File: config.mk
export PLATFORM = ihp-sg13g2
export DESIGN_NAME = multi_pattern_seq_detector
export DESIGN_NICKNAME = d
export VERILOG_FILES = /design/src/rtl/multi_pattern_seq_detector.sv
export SDC_FILE = /design/constraint.sdc
export NUM_CORES = 1
export LEC_CHECK = 0
export ABC_AREA = 1
export BUFFER_PORTS_ARGS = -buffer_cell sg13g2_buf_2
export CAP_MARGIN = 20
export CORE_ASPECT_RATIO = 0.75
export CORE_UTILIZATION = 40
export CTS_CLUSTER_DIAMETER = 120
export CTS_CLUSTER_SIZE = 5
export DETAILED_ROUTE_END_ITERATION = 7
export GPL_TIMING_DRIVEN = 0
export PLACE_DENSITY_LB_ADDON = 0.25
export SLEW_MARGIN = 20
export SYNTH_ARGS = -nofsm -noshare
export SYNTH_HDL_FRONTEND = slang
export SYNTH_SLANG_ARGS = --single-unit
export TNS_END_PERCENT = 20
File: constraint.sdc
create_clock -name clk -period 1.7 [get_ports clk]
set_input_delay 0.085 -clock clk [delete_from_list [all_inputs] [get_ports clk]]
set_output_delay 0.085 -clock clk [all_outputs]
set_load 0.05 [all_outputs]
File: src/rtl/multi_pattern_seq_detector.sv
// Serial bit-stream detector: matches the last PAT_W sampled bits against NUM_PAT
// programmable patterns, paced by an internal clock-enable tick divider.
module multi_pattern_seq_detector #(
    parameter int PAT_W    = 4,
    parameter int NUM_PAT  = 3,
    parameter int TICK_DIV = 50_000_000,
    parameter int CNT_W    = 16,
    localparam int ID_W    = (NUM_PAT > 1) ? $clog2(NUM_PAT) : 1
) (
    input  logic                       clk,
    input  logic                       reset,
    input  logic                       in_bit,
    input  logic [NUM_PAT*PAT_W-1:0]   pat_cfg,
    input  logic [NUM_PAT-1:0]         pat_en,
    input  logic                       overlap,
    input  logic                       clr_cnt,
    output logic                       tick,
    output logic [NUM_PAT-1:0]         match_vec,
    output logic                       y,
    output logic                       match_stb,
    output logic [ID_W-1:0]            last_id,
    output logic [NUM_PAT*CNT_W-1:0]   match_cnt
);

    localparam int DIV_W  = (TICK_DIV > 1) ? $clog2(TICK_DIV) : 1;
    localparam int FILL_W = $clog2(PAT_W);

    typedef enum logic {
        FILLING = 1'b0,
        ARMED   = 1'b1
    } fill_state_t;

    function automatic logic [CNT_W-1:0] sat_inc(input logic [CNT_W-1:0] c);
        return (c == {CNT_W{1'b1}}) ? c : c + 1'b1;
    endfunction

    logic [DIV_W-1:0]  div_cnt;
    logic [PAT_W-2:0]  hist, hist_next;
    logic [FILL_W-1:0] fill, fill_next;
    fill_state_t       state, state_next;
    logic [PAT_W-1:0]  window;
    logic [NUM_PAT-1:0] hit;
    logic [ID_W-1:0]   first_id;
    logic [CNT_W-1:0]  cnt [NUM_PAT];

    // Tick divider: tick is registered and asserted on the wrap of the count
    always_ff @(posedge clk or posedge reset) begin
        if (reset) begin
            div_cnt <= '0;
            tick    <= 1'b0;
        end else if (div_cnt == DIV_W'(TICK_DIV - 1)) begin
            div_cnt <= '0;
            tick    <= 1'b1;
        end else begin
            div_cnt <= div_cnt + 1'b1;
            tick    <= 1'b0;
        end
    end

    assign window = {hist, in_bit};

    always_comb begin
        hit = '0;
        for (int i = 0; i < NUM_PAT; i++) begin
            hit[i] = pat_en[i] && (state == ARMED) &&
                     (window == pat_cfg[i*PAT_W +: PAT_W]);
        end
    end

    always_comb begin
        first_id = '0;
        for (int i = NUM_PAT - 1; i >= 0; i--) begin
            if (hit[i]) begin
                first_id = ID_W'(i);
            end
        end
    end

    // Fill tracker and history register
    always_ff @(posedge clk or posedge reset) begin
        if (reset) begin
            state <= FILLING;
            fill  <= '0;
            hist  <= '0;
        end else begin
            state <= state_next;
            fill  <= fill_next;
            hist  <= hist_next;
        end
    end

    // Non-overlapping mode discards all history on a match so the next one needs fresh bits
    always_comb begin
        state_next = state;
        fill_next  = fill;
        hist_next  = hist;
        if (tick) begin
            if (!overlap && (|hit)) begin
                state_next = FILLING;
                fill_next  = '0;
                hist_next  = '0;
            end else begin
                hist_next = window[PAT_W-2:0];
                if (fill != FILL_W'(PAT_W - 1)) begin
                    fill_next = fill + 1'b1;
                end
                state_next = (fill_next == FILL_W'(PAT_W - 1)) ? ARMED : FILLING;
            end
        end
    end

    always_ff @(posedge clk or posedge reset) begin
        if (reset) begin
            match_vec <= '0;
            y         <= 1'b0;
            match_stb <= 1'b0;
            last_id   <= '0;
        end else begin
            match_stb <= 1'b0;
            if (tick) begin
                match_vec <= hit;
                y         <= |hit;
                match_stb <= |hit;
                if (|hit) begin
                    last_id <= first_id;
                end
            end
        end
    end

    // Clear takes priority over a coincident increment
    always_ff @(posedge clk or posedge reset) begin
        if (reset) begin
            for (int i = 0; i < NUM_PAT; i++) begin
                cnt[i] <= '0;
            end
        end else begin
            for (int i = 0; i < NUM_PAT; i++) begin
                if (clr_cnt) begin
                    cnt[i] <= '0;
                end else if (tick && hit[i]) begin
                    cnt[i] <= sat_inc(cnt[i]);
                end
            end
        end
    end

    always_comb begin
        match_cnt = '0;
        for (int i = 0; i < NUM_PAT; i++) begin
            match_cnt[i*CNT_W +: CNT_W] = cnt[i];
        end
    end

endmodule

Word level (Yosys, flattened, before mapping)

Index checks and enable logic that the tools add are counted.

Add/sub/neg operators: 5
Equality and inequality tests: 12
Muxes and demuxes: 22
Reductions and logical operators: 19

Operator list:

| kind                  | count |
|---|---|
| $mux 16               | 9 |
| $add 16x1->16 const B | 3 |
| $eq 16x16->1 const B  | 3 |
| $add 26x1->26 const B | 1 |
| $eq 26x26->1 const B  | 1 |
| $mux 26               | 1 |
| $mux 2                | 7 |
| $eq 4x4->1            | 3 |
| $logic_and 1x1->1     | 10 |
| $ne 2x2->1 const B    | 4 |
| $reduce_and 2->1      | 4 |
| $reduce_bool 2->1     | 3 |
| $mux 1                | 4 |
| $mux 3                | 1 |
| $reduce_or 3->1       | 1 |
| $add 2x1->2 const B   | 1 |
| $eq 2x2->1 const B    | 1 |
| $logic_not 1->1       | 1 |

Register bits: 88
Bits of input ports: 20
Logic and storage cells: 70

Logic depth before layout (Yosys ltp)

Gate-level depths: netlist (run 1).

Depth after elaboration: 9
Gate-level depth with buffers: 15
Gate-level depth less buffers: 15

Worst setup path after synthesis (run 1)

No wires, ideal clock.

Kind: register to register
From: reg cnt, in the netlist match_cnt[34]
To: reg cnt, in the netlist match_cnt[46]
Library setup time: 0.122 ns
Arrival: 1.508 ns
Required time: 1.578 ns
Slack: 0.070 ns
Stages on the path, launching flop included: 14
Path buffers: 0
Clock period less this slack: 1.630 ns
Path through: dfrbpq_1 -> nand4_1 -> nor2b_1 -> nand3_1 -> nand2b_1 -> nor2b_1 -> nand2_1 -> nor2_1 -> nand2_1 -> nor2_1 -> nand2_1 -> nor2_1 -> o21ai_1 -> nor2_1

Word-level cells in the longest chain between the ends: 4
Elaborated cells between the ends (all ways): 7
Those cells by class: add/sub: 1; eq/ne: 2; mux: 3; reduce/logical: 1

RTL lines:

| what                             | RTL line | source |
|---|---|---|
| start: declaration               | 44       | `logic [CNT_W-1:0] cnt [NUM_PAT];` |
| start signal: indexed assignment | 142      | `cnt[i] <= sat_inc(cnt[i]);` |
| $add 16x1->16                    | 34       | `return (c == {CNT_W{1'b1}}) ? c : c + 1'b1;` |
| $mux 16                          | 34       |  |
| $mux 16                          | 141      | `end else if (tick && hit[i]) begin` |
| $mux 16                          | 139      | `if (clr_cnt) begin` |

Several ways; a longest one is shown, not always the timed one. The select of a mux whose other input is x is not followed.
A chain may end at the register's enable or synchronous reset.

Worst setup path after layout (run 1)

From: reg div_cnt[0]
To: reg div_cnt[25]

Word-level cells in the longest chain between the ends: 2
Elaborated cells between the ends (all ways): 3
Those cells by class: add/sub: 1; eq/ne: 1; mux: 1

RTL lines:

| what                                          | RTL line | source |
|---|---|---|
| start: declaration                            | 37       | `logic [DIV_W-1:0] div_cnt;` |
| start signal: assignment                      | 55       | `div_cnt <= div_cnt + 1'b1;` |
| $add 26x1->26 or $eq 26x26->1 (tied branches) | 55, 51   |  |
| $mux 26 *                                     | 51       | `end else if (div_cnt == DIV_W'(TICK_DIV - 1)) begin` |

Mark *: on every way between the ends. The rest lies on a longest branch, timed or not.

==> results of run 1 <==
registers in the layout, indices dropped and copies added (netlist names):
register	flops
match_cnt	48
div_cnt	26
hist	3
match_vec	3
fill	2
last_id	2
match_stb	1
state	1
tick	1
y	1
cell type report:
type | instances | share of cell area
timing repair buffer | 143 | 0.125
inverter | 63 | 0.0354
sequential | 88 | 0.441
buffer | 8 | 0.00686
multi-input combinational | 318 | 0.311
clock inverter | 8 | 0.00445
clock buffer | 17 | 0.0765
critical path, delay by kind of cell, from the launching register on:
family / cells / cell delay (ns)
DFF: 1 / 0.19
and+or+nand+nor: 11 / 1.39
what timing repair did:
action | 4_1_cts | 5_1_grt
pin swaps | 10 | 25
hold buffers | 3 | 0
setup endpoints to repair | 37 | 50
hold endpoints to repair | 3 | 0
setup buffers | 17 | 28
resized for setup | 14 | 39
path summary, 6_finish.rpt:
check,startpoint,end
max reg2reg,div_cnt[0],div_cnt[25]
min in group asynchronous,reset,div_cnt[7]
min reg2reg,div_cnt[0],div_cnt[0]
max in group asynchronous,reset,div_cnt[12]
max,div_cnt[0],div_cnt[25]
min,pat_en[0],match_vec[0]
power by group through the flow:
stage | Sequential [mW] | Combinational (mW) | Clock (mW)
floorplan | 2.80 | 0.0424 | 0
global placement | 2.80 | 0.0734 | 0
detailed placement | 2.80 | 0.0867 | 0
CTS | 2.77 | 0.0928 | 2.09
global route | 2.77 | 0.104 | 2.16
finish | 2.77 | 0.0931 | 2.06
cells by family (layout without fill, tap and decap cells):
family          count (synthesis)  in the layout  synth area share
compound gates                 48             48            0.0605
xor+xnor                       13             13            0.0250
buf+inv                        71            239            0.0530
flops                          88             88             0.570
simple gates                  257            257             0.291
routing by layer:
layer,wire [um],global-route usage,up-vias
Metal5,60,0,-
Metal4,451,0.00354,6
Metal3,6960,0.114,78
Metal2,7710,0.154,1684
Metal1,-,-,1963
cell usage in the layout (no fill, tap or decap):
master,count
nand4_1,15
buf_1,67
nor2_1,71
a21oi_2,2
buf_2,78
nor3_1,40
dlygate4sd3_1,3
and3_1,2
a21o_1,5
nor2b_1,11
nand3b_1,1
nor2_2,12
a22oi_1,2
nor4_2,3
inv_1,69
buf_16,16
nand2b_2,2
nor4_1,2
inv_2,2
nand2b_1,6
nand3_1,15
dfrbpq_2,4
xor2_1,7
a21oi_1,21
xnor2_1,6
dfrbpq_1,84
nor3_2,15
buf_8,1
nand2_2,9
nand2_1,41
o21ai_1,18
and2_1,5
buf_4,3
nor2b_2,7
stage by stage:
step	setup TNS (ns)	instances	utilization	total power [mW]	instance area [um2]
after CTS	-0.198	618	0.507	4.96	9410
final	-0.00817	645	0.528	4.92	9790
after global routing	-1.45	645	0.528	5.04	9790
after detailed placement	-3.99	573	0.452	2.88	8390
after floorplan	0	477	-	2.84	7560
after global placement	-2.15	551	0.444	2.87	8230
==> run summary, run 1 <==
total CTS buffers: 17
Yosys top cell area share: 0.570
CP dominant cell by count: nor3_2
Die Height: 154 um
grt ovf: 0
area of the die: 29800 um2
Synth Area per Inst: 15.8 um2
Layout area overhead: 29.5%
Multi-input gate area: 3050 um2
row count: 31
Mapped Area: 7560 um2
Sw Ratio: 0.142
syn_nets: 497
Reg2Reg Setup Slack: -0.008 ns
DR iter-0 viols: 206
Synth cell types: 24
worst skew pair latency: 0.29 ns
status: complete, but fails checks
internal power: 4.23 mW
min cycle time layout: 1.71 ns
drt pass-1 iters: 4
clock sinks: 88
pre-CTS WS: -0.240 ns
initial antenna violation count: 0
crit-path max FO: 5
Initial Util: 0.407
sequential fraction of the synthesis area: 0.570
final hold viol count: 0
first-pass GRT wire length: 23.6 mm
max-fanout violation count: 1
Reg power frac: 0.563
hold depth: 6
max-cap violations: 0
violated checks: max-fanout violations, negative setup slack
Cell Chain, Critical Path: nand2_2 > nor3_2 > nand4_1 > nor3_2 > nand3_1 > nor3_2 > nand3_1 > nor3_2 > nand2_1 > nand2b_1 > nor2b_1
Syn Inst Count: 477
setup ws final: -0.00817 ns
Worst IR Drop VDD: 0.0143 V
core area: 18600 um2
RSZ-0062 raised after global routing: true
Die X-Extent: 194 um
nets: 659
Largest stage delay, worst path: 0.19 ns
IO buf count: 74
total track usage: 0.0671
Layout fillers: 1062
biggest area consumer among synthesized cells: dfrbpq_1
largest cells by area after synthesis: dfrbpq_1 57%, nor2_1 8.0%, nor3_1 5.8%, nand2_1 4.7%, inv_1 4.5%
Max Clock Skew: 0.00405 ns
Worst setup EP type: flip-flop
R2R depth: 11
via count: 3731
Data arrival, critical path: 1.88 ns
# setup viols final: 1
leak pwr: 601 nW
Ports: 76
Clk pin slew, worst setup/hold paths: 0.03 ns
most common cell in the synthesized netlist: dfrbpq_1
net switching power: 0.698 mW
Final Max Slew Viols: 0
CP max stage cell: dfrbpq_2
Hold Crit Class: input port to flip-flop
CTS H-tree lvls: 4
CP required: 1.87 ns
worst hold slack: 0.177 ns
Clock Root Buffer: buf_8
Via density: 5.78
crit start category: flip-flop
vias in the first global route: 3809
Post-synth top flop: dfrbpq_1
Final ANT Viol Nets: 0
worst slew pin tran: 0.244 ns
wirelength, routed: 15.2 mm
share of power burned in the clock network: 0.418
Tcrit/Tclk final: 1.00
largest net degree at the start of global routing: 17
yosys synthesis warning count: 1
Slew HR: 0.903
Residual DRC: 0
CTS tree: done
layout cell share with drive strength beyond 1: 0.239
register area: 4320 um2
diodes inserted: 0
clk buf depth: 2
Synth top cells by count: 88 x dfrbpq_1, 83 x nor2_1, 63 x inv_1
#FFs+latches synth: 88
Wirelength per Cell: 23.5 um
DP HPWL: 11.1 mm
pwr/cell area: 503 nW/um2
critical path class: flip-flop to flip-flop
Comb pwr share: 0.019
RD Place Congestion: 0.480
TAP cells: 0
Max Clk Rate: 585 MHz
(Power assumes the default switching activity.)
==> run 2, diff against run 1 <==
- CTS_BUF_LIST: default -> sg13g2_buf_16
- SLEW_MARGIN: 20 -> default
==> run 2 against run 1 <==
The flow still finishes with violations (max-fanout violations, negative setup slack); sequential power about the same; maximum frequency increased by 0.27%; total power increased by 0.72%; non-clock buffer count is 1 higher; clock power grew 2%; first-iteration DRC count down 6.8%; critical path type unchanged; largest power group unchanged.
==> run summary, run 2 (same netlist as run 1, synthesis figures left out) <==
DP HPWL: 11.1 mm (unchanged)
Layout fillers: 1071 (+0.85%)
Sw Ratio: 0.141 (-0.000564)
commonest cells after routing, fill and taps aside: 84 x dfrbpq_1, 78 x buf_2, 72 x buf_1, 72 x nor2_1, 69 x inv_1
status: complete, but fails checks
min cycle time layout: 1.70 ns (-0.00456 ns)
clock sinks: 88 (unchanged)
Initial Util: 0.407 (unchanged)
pwr/cell area: 508 nW/um2 (+0.99%)
largest net degree at the start of global routing: 17 (unchanged)
max-cap violations: 0 (unchanged)
nets: 660 (+0.15%)
Post-Route Setup TNS: -0.00361 ns (+0.00456 ns)
grt ovf: 0 (unchanged)
drt pass-1 iters: 4 (unchanged)
Wirelength per Cell: 23.4 um (-0.75%)
Layout area overhead: 29.2%
vias in the first global route: 3772 (-0.97%)
crit start category: flip-flop
CTS H-tree lvls: 4 (unchanged)
final hold viol count: 0 (unchanged)
WL Metal2: 7.58 mm (-1.6%)
area of the die: 29800 um2 (unchanged)
Hold Crit Class: input port to flip-flop
Design Power: 4.96 mW (+0.72%)
internal power: 4.26 mW (+0.79%)
RSZ-0062 raised after global routing: true
Die Height: 154 um (unchanged)
DR iter-0 viols: 192 (-6.8%)
Metal3 WL: 6.95 mm (about the same)
worst skew pair latency: 0.22 ns (-0.07 ns)
row count: 31 (unchanged)
violated checks: max-fanout violations, negative setup slack
Worst IR Drop VDD: 0.0165 V (+15%)
Die X-Extent: 194 um (unchanged)
CP required: 1.79 ns (-0.08 ns)
placed standard-cell area: 8390 um2 (unchanged)
wirelength, routed: 15.1 mm (-0.60%)
Multi-input gate area: 3030 um2 (-0.65%)
diodes inserted: 0 (unchanged)
Comb pwr share: 0.018 (about the same)
Max Clock Skew: 0.0100 ns (+0.00600 ns)
layout cell share with drive strength beyond 1: 0.231 (-0.00811)
CTS tree: done
Final ANT Viol Nets: 0 (unchanged)
# setup viols final: 1 (unchanged)
max reg flops: 48 (unchanged)
Residual DRC: 0 (unchanged)
TAP cells: 0 (unchanged)
crit-path max FO: 4 (-1)
Top Metal Used: Metal5
leak pwr: 601 nW (-0.12%)
initial antenna violation count: 0 (unchanged)
Max Clk Rate: 587 MHz (+0.27%)
Final Max Slew Viols: 0 (unchanged)
Data arrival, critical path: 1.80 ns (-0.08 ns)
share of power burned in the clock network: 0.423 (+0.005)
Worst setup EP type: flip-flop
final instance area: 9770 um2 (-0.26%)
Reg power frac: 0.560 (-0.003)
most common cell after layout, fill and taps aside: dfrbpq_1
Clk pin slew, worst setup/hold paths: 0.02 ns (about the same)
max-fanout violation count: 1 (unchanged)
Tcrit/Tclk final: 1.00 (-0.00268)
Ports: 76 (unchanged)
first-pass GRT wire length: 23.5 mm (-0.55%)
core area: 18600 um2 (unchanged)
critical path class: flip-flop to flip-flop
total track usage: 0.0667 (-0.000328)
Hold Buf Count CTS: 0 (-3)
Metal4 routed WL: 515 um (+14%)
total CTS buffers: 17 (unchanged)
Slew HR: 0.906 (+0.00332)
setup ws final: -0.00361 ns (+0.00456 ns)
worst slew pin tran: 0.236 ns (-0.00832 ns)
IO buf count: 74 (unchanged)
RD Place Congestion: 0.480 (unchanged)
net switching power: 0.700 mW (+0.32%)
register area: 4320 um2 (unchanged)
Clock Root Buffer: buf_16
via count: 3738 (+0.19%)
clk buf depth: 2 (unchanged)
Via density: 5.79 (about the same)
-- run 2: cell count changes in the layout (fill, tap and decap cells not counted) --
cell           delta
dlygate4sd3_1     -3
nand2_2           -1
a21oi_1           +1
buf_8             -1
buf_16            +1
a21oi_2           -1
nor2_2            -1
buf_4             -1
nor3_1            +1
nand2_1           +1
nor3_2            -1
nor2_1            +1
buf_1             +5
-- run 2: timing repair --
action,4_1_cts,5_1_grt
resized for setup,14,35
pin swaps,9,26
endpoints found under the setup margin,36,50
setup buffers,17,32
-- run 2: final cells by class --
type                    count  area share
multi-input cells         318       0.310
clock inverters             8     0.00446
flip-flops and latches     88       0.442
plain buffers               8     0.00687
repair buffers            144       0.122
clock buffers              17      0.0790
inverters                  63      0.0355
-- run 2: power by group through the flow --
| stage | combinational [mW] | clock [mW] | sequential (mW) |
|---|---|---|---|
| finish | 0.0887 | 2.10 | 2.78 |
| global route | 0.100 | 2.19 | 2.77 |
| CTS | 0.0885 | 2.12 | 2.77 |
| detailed placement | 0.0867 | 0 | 2.80 |
| global placement | 0.0734 | 0 | 2.80 |
| floorplan | 0.0424 | 0 | 2.80 |
-- run 2: worst paths after layout --
check | slack (ns) | cells past startpoint | to | from
hold / removal | 0.02 | 2 | match_cnt[29] | clr_cnt
setup reg to reg | -0.004 | 12 | div_cnt[22] | div_cnt[0]
hold reg to reg | 0.25 | 1 | div_cnt[0] | div_cnt[0]
min in group asynchronous | 0.27 | 3 | div_cnt[5] | reset
max in group asynchronous | 0.89 | 5 | div_cnt[12] | reset
setup / recovery | -0.004 | 12 | div_cnt[22] | div_cnt[0]
-- run 2: critical path, cell delays in order, from the launching register on --
cell and delay [ns]:
dfrbpq_2 0.19, nand2_2 0.08, nor3_2 0.15, buf_1 0.12, nand3_1 0.12, nor3_2 0.13, nand3_1 0.13, nor3_2 0.11
nand3_1 0.14, nor3_2 0.13, nand3_1 0.16, nand2b_2 0.05, nor2b_2 0.10
-- run 2: per-layer routing --
metal	global-route usage	vias to the layer above
Metal5	0	-
Metal4	0.00206	2
Metal3	0.113	79
Metal2	0.156	1692
Metal1	-	1965
-- run 2: stage by stage --
stage | cells | worst slack [ns] | hold slack (ns) | utilization
finish | 646 | -0.00361 | 0.0180 | 0.526
global route | 646 | -0.172 | 0.00866 | 0.526
CTS | 615 | -0.0303 | 0.0113 | 0.506
detailed placement | 573 | -0.240 | 0.238 | 0.452
global placement | 551 | -0.205 | 0.269 | 0.444
floorplan | 477 | 0.0699 | 0.184 | -
==> run 3, diff against run 2 <==
- RECOVER_POWER: default -> 100
==> run 3 against run 2 <==
Worst hold slack about the same; count of clock-buffer cells in the layout unchanged; critical path depth unchanged; the run still ends with max-fanout violations, negative setup slack unresolved; register-to-register slack about the same; final area about the same; maximum frequency about the same; cell count unchanged; first-iteration DRC count unchanged; largest cell class unchanged; total power about the same; critical path type unchanged; highest routed layer unchanged; clock power about the same; combinational power about the same.
==> run summary, run 3 (same netlist as run 1, synthesis figures left out) <==
status: complete, but fails checks
violated checks: max-fanout violations, negative setup slack
pre-CTS WS: -0.240 ns (unchanged)
total CTS buffers: 17 (unchanged)
Max Clock Skew: 0.0100 ns (-0.00000160 ns)
Tcrit/Tclk final: 1.00 (about the same)
CP required: 1.79 ns (about the same)
Reg2Reg Setup Slack: -0.003 ns (about the same)
Via density: 5.78 (about the same)
crit-path max FO: 4 (unchanged)
CTS H-tree lvls: 4 (unchanged)
RD Place Congestion: 0.480 (unchanged)
Worst IR Drop VDD: 0.0165 V (about the same)
Initial Util: 0.407 (unchanged)
Clk pin slew, worst setup/hold paths: 0.02 ns (about the same)
placed standard-cell area: 8390 um2 (unchanged)
max-cap violations: 0 (unchanged)
layout cell share with drive strength beyond 1: 0.229 (-0.00155)
min cycle time layout: 1.70 ns (-0.000931 ns)
Layout fillers: 1072 (+0.093%)
Residual DRC: 0 (unchanged)
largest net degree at the start of global routing: 17 (unchanged)
commonest cells after routing, fill and taps aside: 84 x dfrbpq_1, 78 x buf_2, 72 x buf_1, 72 x nor2_1, 70 x inv_1
final instance area: 9770 um2 (about the same)
final hold viol count: 0 (unchanged)
Layout area overhead: 29.2% (about the same)
CTS tree: done
DR iter-0 viols: 192 (unchanged)
row count: 31 (unchanged)
max-fanout violation count: 1 (unchanged)
# setup viols final: 1 (unchanged)
via count: 3737 (-0.027%)
diodes inserted: 0 (unchanged)
worst slew pin tran: 0.236 ns (+0.000000477 ns)
Worst setup EP type: flip-flop
max reg flops: 48 (unchanged)
DP HPWL: 11.1 mm (unchanged)
Min-Delay Startpoint: clr_cnt
wirelength, routed: 15.1 mm (about the same)
Die X-Extent: 194 um (unchanged)
Hold Path End: match_cnt[29]
Ports: 76 (unchanged)
clk buf depth: 2 (unchanged)
vias in the first global route: 3772 (unchanged)
RSZ-0062 raised after global routing: true
drt pass-1 iters: 4 (unchanged)
Wirelength per Cell: 23.4 um (about the same)
most common cell after layout, fill and taps aside: dfrbpq_1
Max Clk Rate: 587 MHz (about the same)
leak pwr: 601 nW (about the same)
crit start category: flip-flop
Critical R2R Launch: div_cnt[0]
setup ws final: -0.00268 ns (+0.000931 ns)
Final ANT Viol Nets: 0 (unchanged)
R2R depth: 12 (unchanged)
critical path class: flip-flop to flip-flop
area of the die: 29800 um2 (unchanged)
total track usage: 0.0667 (unchanged)
first-pass GRT wire length: 23.5 mm (unchanged)
worst hold slack: 0.0181 ns (+0.0000268 ns)
Data arrival, critical path: 1.80 ns (about the same)
Hold Buf Count CTS: 0 (unchanged)
Final Max Slew Viols: 0 (unchanged)
Hold Crit Class: input port to flip-flop
initial antenna violation count: 0 (unchanged)
worst skew pair latency: 0.22 ns (about the same)
Slew HR: 0.906 (unchanged)
grt ovf: 0 (unchanged)
nets: 660 (unchanged)
Clock Root Buffer: buf_16
pwr/cell area: 508 nW/um2 (about the same)
post-route insts no fill: 646 (unchanged)
Die Height: 154 um (unchanged)
TAP cells: 0 (unchanged)
clock sinks: 88 (unchanged)
hold depth: 2 (unchanged)
r2r endpoint: div_cnt[22]
core area: 18600 um2 (unchanged)
cell count after placement: 573 (unchanged)
IO buf count: 74 (unchanged)
==> run 3: cell count changes in the layout (fill, tap and decap cells not counted) <==
| cell | delta |
|---|---|
| inv_1 | +1 |
| inv_2 | -1 |
==> run 3: final cells by class <==
type | instances | area (um2) | area share
clock buffer | 17 | 771 | 0.0790
clock inverter | 8 | 43.5 | 0.00446
multi-input combinational | 318 | 3030 | 0.310
buffer | 8 | 67.1 | 0.00687
sequential | 88 | 4320 | 0.442
inverter | 63 | 345 | 0.0353
timing repair buffer | 144 | 1190 | 0.122
==> run 3: worst max-delay path: stages, from the launching register on <==
cell and delay [ns]:
dfrbpq_2 0.19, nand2_2 0.08, nor3_2 0.15, buf_1 0.12, nand3_1 0.12, nor3_2 0.13
nand3_1 0.13, nor3_2 0.11, nand3_1 0.14, nor3_2 0.13, nand3_1 0.16, nand2b_2 0.05
nor2b_2 0.10
==> run 3: repair_timing <==
item / CTS / global route
gates resized for setup: 14 / 35
setup buffers: 17 / 32
pin swaps: 9 / 26
endpoints found under the setup margin: 36 / 50
==> run 3: power breakdown <==
part | internal, mW | total [mW] | switching, mW
Clock | 1.45 | 2.10 | 0.641
Combinational | 0.0289 | 0.0885 | 0.0596
Sequential | 2.78 | 2.78 | 0.000000000000000375
==> run 3: worst max path at each step <==
stage,from,end,slack [ns],cells after the start
after global placement,hist[0],match_cnt[11],-0.21,14
after floorplan,match_cnt[34],match_cnt[46],0.07,13
after CTS,div_cnt[1],div_cnt[22],-0.03,11
after detailed placement,hist[0],match_cnt[5],-0.24,12
after global routing,div_cnt[0],div_cnt[22],-0.17,13
final,div_cnt[0],div_cnt[22],-0.003,12
==> run 3: metrics by stage <==
stage / power [mW] / setup TNS [ns] / utilization
3_5_place_dp: 2.88 / -3.99 / 0.452
3_3_place_gp: 2.87 / -2.15 / 0.444
6_report: 4.96 / -0.00268 / 0.526
5_1_grt: 5.07 / -1.41 / 0.526
4_1_cts: 4.99 / -0.0851 / 0.506
2_1_floorplan: 2.84 / 0 / -
==> run 3: layer usage <==
layer	part of all wire	track usage	routed length [um]
Metal5	0.0023	0	34
Metal3	0.46	0.113	6950
Metal2	0.50	0.156	7600
Metal4	0.033	0.00206	505
